## src/rtl/e203_rst_pkg.sv

```systemverilog
// Shared types and constants for the E203 reset sequencer.
package e203_rst_pkg;

    typedef enum logic [1:0] {
        RESET   = 2'd0,
        WAIT_OK = 2'd1,
        RELEASE = 2'd2,
        RUN     = 2'd3
    } rst_state_e;

    // Bit positions inside rst_cause
    localparam int unsigned CAUSE_POR  = 0;
    localparam int unsigned CAUSE_EXT  = 1;
    localparam int unsigned CAUSE_LOCK = 2;
    localparam int unsigned CAUSE_SW   = 3;
    localparam int unsigned CAUSE_W    = 4;

    // Value loaded on power-on reset: only the POR cause flagged
    localparam logic [CAUSE_W-1:0] CAUSE_RST_VAL = CAUSE_W'(1) << CAUSE_POR;

endpackage

```

## src/rtl/e203_sync_filt.sv

```systemverilog
// Two-flop synchronizer followed by an optional level filter. The filter output only
// follows the synchronized input after FILT_LEN consecutive cycles at the new level;
// FILT_LEN = 0 bypasses the filter and exposes the synchronizer output directly.
module e203_sync_filt #(
    parameter int unsigned FILT_LEN = 16,
    parameter bit          RST_VAL  = 1'b0,
    parameter int unsigned CNT_W    = 5
) (
    input  logic clk,
    input  logic rst_n,
    input  logic din,
    output logic dout
);

    logic s1_q;
    logic s2_q;

    // Metastability guard for the asynchronous input
    always_ff @(posedge clk or negedge rst_n) begin
        if (!rst_n) begin
            s1_q <= RST_VAL;
            s2_q <= RST_VAL;
        end else begin
            s1_q <= din;
            s2_q <= s1_q;
        end
    end

    if (FILT_LEN == 0) begin : g_bypass
        assign dout = s2_q;
    end else begin : g_filt
        localparam logic [CNT_W-1:0] CNT_LAST = CNT_W'(FILT_LEN - 1);

        logic             out_q;
        logic [CNT_W-1:0] cnt_q;

        // Count cycles at a level different from the output; any return restarts it
        always_ff @(posedge clk or negedge rst_n) begin
            if (!rst_n) begin
                out_q <= RST_VAL;
                cnt_q <= '0;
            end else if (s2_q == out_q) begin
                cnt_q <= '0;
            end else if (cnt_q == CNT_LAST) begin
                out_q <= s2_q;
                cnt_q <= '0;
            end else begin
                cnt_q <= cnt_q + 1'b1;
            end
        end

        assign dout = out_q;
    end

endmodule

```

## src/rtl/e203_rst_seq.sv

```systemverilog
// Reset sequencer: filters the board reset, supervises PLL lock, accepts a soft reset
// request, releases N_DOM reset domains one after another and records why the last
// reset happened in a sticky cause register.
module e203_rst_seq
    import e203_rst_pkg::*;
#(
    parameter int unsigned N_DOM    = 4,
    parameter int unsigned EXT_FILT = 16,
    parameter int unsigned HOLD_CYC = 8,
    parameter int unsigned CNT_W    = $clog2((EXT_FILT > HOLD_CYC) ? EXT_FILT : HOLD_CYC) + 1
) (
    input  logic               clk,
    input  logic               rst_n,
    input  logic               ext_rst_n,
    input  logic               pll_locked,
    input  logic               sw_rst_req,
    input  logic               cause_clr,
    output logic [N_DOM-1:0]   dom_rst_n,
    output logic               seq_done,
    output logic [CAUSE_W-1:0] rst_cause
);

    localparam int unsigned      IDX_W     = (N_DOM > 1) ? $clog2(N_DOM) : 1;
    localparam logic [IDX_W-1:0] IDX_LAST  = IDX_W'(N_DOM - 1);
    localparam logic [CNT_W-1:0] HOLD_LAST = CNT_W'(HOLD_CYC - 1);

    logic ext_ok;
    logic lock_ok;
    logic fault;
    logic fault_hit;

    rst_state_e         state_q, state_d;
    logic [CNT_W-1:0]   cnt_q, cnt_d;
    logic [IDX_W-1:0]   idx_q, idx_d;
    logic [N_DOM-1:0]   dom_q, dom_d;
    logic               done_q, done_d;
    logic [CAUSE_W-1:0] cause_q, cause_d;

    e203_sync_filt #(
        .FILT_LEN (EXT_FILT),
        .RST_VAL  (1'b0),
        .CNT_W    (CNT_W)
    ) u_ext_filt (
        .clk   (clk),
        .rst_n (rst_n),
        .din   (ext_rst_n),
        .dout  (ext_ok)
    );

    e203_sync_filt #(
        .FILT_LEN (0),
        .RST_VAL  (1'b0),
        .CNT_W    (CNT_W)
    ) u_lock_sync (
        .clk   (clk),
        .rst_n (rst_n),
        .din   (pll_locked),
        .dout  (lock_ok)
    );

    assign fault     = !ext_ok | !lock_ok | sw_rst_req;
    // Inside RESET a fault only restarts the dwell; it is not a new reset event
    assign fault_hit = fault && (state_q != RESET);

    // State register
    always_ff @(posedge clk or negedge rst_n) begin
        if (!rst_n) begin
            state_q <= RESET;
        end else begin
            state_q <= state_d;
        end
    end

    // Next-state logic
    always_comb begin
        state_d = state_q;
        unique case (state_q)
            RESET: begin
                if (!fault && cnt_q == HOLD_LAST) state_d = WAIT_OK;
            end
            WAIT_OK: begin
                if (fault)                  state_d = RESET;
                else if (ext_ok && lock_ok) state_d = RELEASE;
            end
            RELEASE: begin
                if (fault)                                         state_d = RESET;
                else if (cnt_q == HOLD_LAST && idx_q == IDX_LAST) state_d = RUN;
            end
            RUN: begin
                if (fault) state_d = RESET;
            end
            default: state_d = RESET;
        endcase
    end

    // Datapath next values: dwell/spacing counter, domain index, outputs, cause bits
    always_comb begin
        cnt_d   = cnt_q;
        idx_d   = idx_q;
        dom_d   = dom_q;
        done_d  = done_q;
        cause_d = cause_q;

        unique case (state_q)
            RESET: begin
                dom_d  = '0;
                idx_d  = '0;
                done_d = 1'b0;
                cnt_d  = (fault || cnt_q == HOLD_LAST) ? '0 : cnt_q + 1'b1;
            end
            WAIT_OK: begin
                cnt_d = '0;
            end
            RELEASE: begin
                if (cnt_q == HOLD_LAST) begin
                    for (int i = 0; i < N_DOM; i++) begin
                        if (idx_q == IDX_W'(i)) dom_d[i] = 1'b1;
                    end
                    cnt_d = '0;
                    if (idx_q == IDX_LAST) begin
                        idx_d  = '0;
                        done_d = 1'b1;
                    end else begin
                        idx_d = idx_q + 1'b1;
                    end
                end else begin
                    cnt_d = cnt_q + 1'b1;
                end
            end
            RUN: begin
                cnt_d = '0;
            end
            default: begin
                cnt_d = '0;
            end
        endcase

        if (fault_hit) begin
            dom_d  = '0;
            done_d = 1'b0;
            cnt_d  = '0;
            idx_d  = '0;
        end

        // Clear first so a same-cycle set event survives
        if (cause_clr) cause_d = '0;
        if (fault_hit) begin
            if (!ext_ok)    cause_d[CAUSE_EXT]  = 1'b1;
            if (!lock_ok)   cause_d[CAUSE_LOCK] = 1'b1;
            if (sw_rst_req) cause_d[CAUSE_SW]   = 1'b1;
        end
    end

    // Datapath registers; every output comes straight from a flop
    always_ff @(posedge clk or negedge rst_n) begin
        if (!rst_n) begin
            cnt_q   <= '0;
            idx_q   <= '0;
            dom_q   <= '0;
            done_q  <= 1'b0;
            cause_q <= CAUSE_RST_VAL;
        end else begin
            cnt_q   <= cnt_d;
            idx_q   <= idx_d;
            dom_q   <= dom_d;
            done_q  <= done_d;
            cause_q <= cause_d;
        end
    end

    assign dom_rst_n = dom_q;
    assign seq_done  = done_q;
    assign rst_cause = cause_q;

endmodule
```

## config.mk

```make
export PLATFORM = asap7
export DESIGN_NAME = e203_rst_seq
export DESIGN_NICKNAME = d
export VERILOG_FILES = /design/src/rtl/e203_rst_pkg.sv /design/src/rtl/e203_sync_filt.sv /design/src/rtl/e203_rst_seq.sv
export SDC_FILE = /design/constraint.sdc
export NUM_CORES = 1
export LEC_CHECK = 0
export ABC_CLOCK_PERIOD_IN_PS = 410
export BUFFER_PORTS_ARGS = -buffer_cell BUFx2_ASAP7_75t_R
export CAP_MARGIN = 5
export CORE_ASPECT_RATIO = 0.6
export CORE_MARGIN = 1.2
export CORE_UTILIZATION = 45
export CORNER = WC
export DETAILED_ROUTE_END_ITERATION = 6
export PLACE_DENSITY = 0.66
export REMOVE_ABC_BUFFERS = 1
export SETUP_SLACK_MARGIN = 40.0
export SYNTH_ARGS = -nofsm -noshare
export SYNTH_HDL_FRONTEND = slang
export SYNTH_SLANG_ARGS = --single-unit
```

## constraint.sdc

```tcl
# times in ps, capacitances in fF
create_clock -name clk -period 410 [get_ports clk]
set_input_delay 102.5 -clock clk [delete_from_list [all_inputs] [get_ports clk]]
set_output_delay 102.5 -clock clk [all_outputs]
set_load 1 [all_outputs]
```

Yosys cells after proc, flatten, opt, wreduce, memory -nomap -nowiden
Index checks and enable logic that the tools add are counted.
{"block": "totals", "reg_bits": 28, "in_bits": 6, "out_inout_bits": 9, "word_cells": 92}
{"block": "op_classes", "addsub": 3, "eq_ne": 18, "muxes": 32, "n_bitwise": 3, "n_reduce_logical": 20}
{"operator": "$mux 5", "n": 5}
{"operator": "$ne 3x3->1 const B", "n": 7}
{"operator": "$mux 2", "n": 9}
{"operator": "$pmux 5 s3", "n": 1}
{"operator": "$mux 4", "n": 3}
{"operator": "$reduce_and 3->1", "n": 4}
{"operator": "$add 5x1->5 const B", "n": 2}
{"operator": "$mux 1", "n": 9}
{"operator": "$eq 2x2->1 const B", "n": 4}
{"operator": "$pmux 2 s4", "n": 1}
{"operator": "$pmux 4 s2", "n": 1}
{"operator": "$eq 5x3->1 const B", "n": 1}
{"operator": "$eq 5x4->1 const B", "n": 1}
{"operator": "$eq 2x1->1 const B", "n": 2}
{"operator": "$logic_and 1x1->1", "n": 4}
{"operator": "$logic_not 2->1", "n": 2}
{"operator": "$ne 2x2->1 const B", "n": 2}
{"operator": "$pmux 2 s2", "n": 1}
{"operator": "$reduce_and 2->1", "n": 2}
{"operator": "$reduce_and 4->1", "n": 1}
{"operator": "$logic_not 1->1", "n": 3}
{"operator": "$mux 3", "n": 1}
{"operator": "$reduce_bool 3->1", "n": 1}
{"operator": "$add 2x1->2 const B", "n": 1}
{"operator": "other kinds (7)", "n": 8}

Logic depth before layout (Yosys ltp)
{"block": "logic_depth", "word_depth": 7, "mapped_depth": 6, "ltp_nobuf": 5}

Modules after synthesis
A second synthesis with hierarchy kept.
{"block": "unflattened", "cells_unflattened": 109, "hier_area_um2": 17.904}
{"module": "e203_rst_seq", "instances": 1, "cells_per_inst": 78, "area_per_inst_um2": 12.291, "seq_area_each_um2": 6.444}
{"module": "e203_sync_filt (u_ext_filt)", "instances": 1, "cells_per_inst": 26, "area_per_inst_um2": 4.666, "seq_area_each_um2": 3.033}
{"module": "e203_sync_filt (u_lock_sync)", "instances": 1, "cells_per_inst": 5, "area_per_inst_um2": 0.948, "seq_area_each_um2": 0.758}

Least setup slack after synthesis
OpenSTA, ideal clock, no wires.
{"block": "synth_timing", "path_kind": "register -> register", "from": "reg cnt_q[0]", "to": "reg idx_q[0]", "setup_ps": 33.5, "arrival_ps": 303.1, "t_required_ps": 376.5, "path_slack_ps": 73.5, "path_stages_with_launch": 5, "n_path_buf": 0, "period_less_slack_ps": 336.5, "cell_sequence": "DFFASRHQNx1 -> NOR3x2 -> AND3x1 -> AND5x1 -> OR2x2"}
{"block": "synth_between", "elab_chain_cells": 3}
{"item": "from (decl)", "line_no": "e203_rst_seq.sv:33", "source": "logic [CNT_W-1:0] cnt_q, cnt_d;"}
{"item": "from (signal assigned)", "line_no": "e203_rst_seq.sv:163", "source": "cnt_q <= cnt_d;"}
{"item": "$eq 5x3->1", "line_no": "e203_rst_seq.sv:115", "source": "if (cnt_q == HOLD_LAST) begin"}
{"item": "$ne 3x3->1 (no line)"}
{"item": "$reduce_and 2->1 (no line)"}
{"item": "to (signal assigned)", "line_no": "e203_rst_seq.sv:164", "source": "idx_q <= idx_d;"}
{"item": "to (decl)", "line_no": "e203_rst_seq.sv:34", "source": "logic [IDX_W-1:0] idx_q, idx_d;"}
Every way passes these cells.
A chain may end at the register's enable or synchronous reset.

Worst setup path after layout
Ends and elaborated chain as after synthesis.

==> impl_results.md <==
- Status: completed
- I/O Pins: 15
- CP startpoint kind: flop
- Most frequent cells in the layout: DFFASRHQNx1, TIEHIx1, BUFx2
- Core area: around 37 um^2
- Crit-path cells: NOR3x2 -> AND3x1 -> AND5x1 -> OR2x2
- Finished Layout Cells: between 150 and 200
- CTS tree: done
- Number of synthesis warnings: 1
- WHS Path Cells: 1
- CTS Hold Bufs: 0
- Max Cap Viol: 0
- Mean Syn Cell Area: around 0.17 um^2
- Total GRT Usage: 0.0468
- Worst-path clk slew: between 70 and 80 ps
- Final period utilization: 0.879
- CTS sink cnt: 27
- Clock H-tree levels: 1
- Worst EP required: about 470 ps
- Largest net degree at the start of global routing: 22
- Layout Area Growth over Synthesis: 18.9%
- Detailed-route DRC error count: 0
- Die Wd: ~10 um
- Distinct cells, synth: 26
- Critical path's largest stage delay: between 100 and 150 ps
- Hold Crit Class: in2reg
- Largest delay share family, worst path: simple AND/OR/NAND/NOR gates
- Leakage dissipation: between 150 and 200 nW
- Peak VDD IR: between 0.001 and 0.0015 V
- Overall die height: between 7 and 8 um
- Crit path buf inv count: 0
- FF+latch count, synth: 27
- Critical path class: reg2reg
- Post-CTS setup buffer count: 0
- First-pass GRT wire length: between 400 and 500 um
- Clk buf depth: 2
- Hold Violations, Final: 0
- CP Data Arrival Time: roughly 420 ps
- Critical path fanouts, max: 9
- TritonCTS buffer count: 3
- Post-route worst setup slack: ~49 ps
- # rows: 17
- RD Place Congestion: slightly above 0.5
- Nets: ~150
- Final antenna-violating net count: 0
- Worst slew pin tran: 142 ps
- Worst path depth: 4
- Root Buffer: BUFx2
- Vias in the first global route: roughly 1,000
- Pre-CTS worst setup slack: 57.2 ps
- Ant. Diodes: 0
- First-pass DRT Iterations: 2
- R2R depth: 4
- Crit-path slowest cell: DFFASRHQNx1
- Unrepaired setup endpoints after global routing: false
- Fillers: ~190
- Initial Util: 0.477
- DR vias: roughly 1,000
- Setup violations, final: 0
- PwrDens: 3300 mW/mm^2
- Final wirelength: 263 um
- Kind of end point of the critical path: flop
- Final Max Slew Viols: 0
- Setup_tns: 0 ps
- # placed instances: 176
- Fmax: around 2800 MHz
- IO buf count: 14
- Fin Hold WS: between 10 and 15 ps
- Worst rel slew slack: 0.557
- Fraction of layout cells with a size suffix above 1: 0.281
- Post-synthesis cell count: between 100 and 150
- Tmin final: between 300 and 400 ps
- HPWL after DPL: around 200 um
- Skew-Pair Late Insertion Delay: roughly 78 ps
- WL per Instance: around 1.5 um
- Cell Area, Synth: about 18 um^2
- Via/cell ratio: 5.74
- Total gr overflow: 0
- DR iter-0 viols: 8
- Clock skew: roughly 10 ps
- Sequential-to-total area share from yosys stat: 0.585
- Die area: roughly 76 um^2
- Post-CTS sizing: 0
-- cells by family (layout without fill, tap and decap cells) --
kind of cell    count (synthesis)  after routing  synth area share
buf+inv                        20             37            0.0583
other cells                     1             27           0.00250
xor+xnor                        4              4            0.0366
simple gates                   37             37             0.228
flops                          27             27             0.585
compound gates                 14             14            0.0899
-- cell usage after synthesis --
cell type    count  share of area
NAND2x2          2          0.017
NOR2x1           5          0.025
AND4x1           2          0.012
XOR2x2           3          0.027
AND2x2           4          0.020
AND5x1           2          0.013
INVx1           17          0.042
AOI21x1          1         0.0067
DFFASRHQNx1     27           0.58
AO21x1           1         0.0050
AND3x4           1          0.012
OR3x1            2          0.010
OAI21x1          3          0.020
NOR3x2           2          0.033
BUFx6f           1         0.0083
INVx2            1         0.0033
XNOR2x2          1         0.0092
OR4x1            2          0.012
OA211x2          1         0.0067
TIEHIx1          1         0.0025
OA21x2           5          0.029
NAND2x1          3          0.015
AO22x1           3          0.022
AND3x1          10          0.050
OR2x2            2          0.010
BUFx2            1         0.0042
-- state kept, by name, summed over array words and instances (netlist names) --
signal / count
cnt_q: 5
u_ext_filt.g_filt.cnt_q: 5
dom_rst_n: 4
rst_cause: 4
idx_q: 2
state_q: 2
u_ext_filt.dout: 1
u_ext_filt.s1_q: 1
u_ext_filt.s2_q: 1
u_lock_sync.dout: 1
u_lock_sync.s1_q: 1
-- area by class of cell --
class	instances	area, um^2	area share
multi-input cells	55	6.21	0.298
inverters	18	0.802	0.0385
well taps	34	0.991	0.0476
repair buffers	15	1.09	0.0525
tie cells	27	1.18	0.0567
flip-flops and latches	27	10.2	0.492
clock buffers	3	0.219	0.0105
clock inverters	1	0.0875	0.00420
-- stage by stage --
stage / utilization / power, mW / area [um^2]
after CTS: 0.568 / 0.0695 / 20.8
after global placement: 0.559 / 0.0445 / 20.5
after detailed placement: 0.559 / 0.0446 / 20.5
after global routing: 0.568 / 0.0720 / 20.8
after floorplan: - / 0.0422 / 18.4
final: 0.568 / 0.0687 / 20.8
-- metal layers --
layer  routed length (um)  up-vias  GRT usage  share of wire
M1                      -      391          -              -
M2                    112      587      0.107           0.43
M3                    121       44     0.0875           0.46
M4                     23       11     0.0263          0.087
M5                      6        0    0.00933          0.023
M6                      0        0          0              0
M7                      0        -          0              0
-- final timing paths --
path	from	to	slack, ps
max	cnt_q[0]	idx_q[0]	49
min	ext_rst_n	u_ext_filt.s1_q	10
max reg2reg	cnt_q[0]	idx_q[0]	49
min reg2reg	u_ext_filt.s1_q	u_ext_filt.s2_q	66
max in group asynchronous	rst_n	u_ext_filt.g_filt.cnt_q[2]	264
min in group asynchronous	rst_n	idx_q[1]	32
-- power by group --
| part | switching (mW) | internal (mW) | total [mW] |
|---|---|---|---|
| Clock | 0.0183 | 0.00706 | 0.0254 |
| Sequential | 0.000925 | 0.0369 | 0.0379 |
| Combinational | 0.00347 | 0.00183 | 0.00544 |
| Total | 0.0227 | 0.0458 | 0.0687 |
Note: power is estimated with default switching activity, not from simulation.
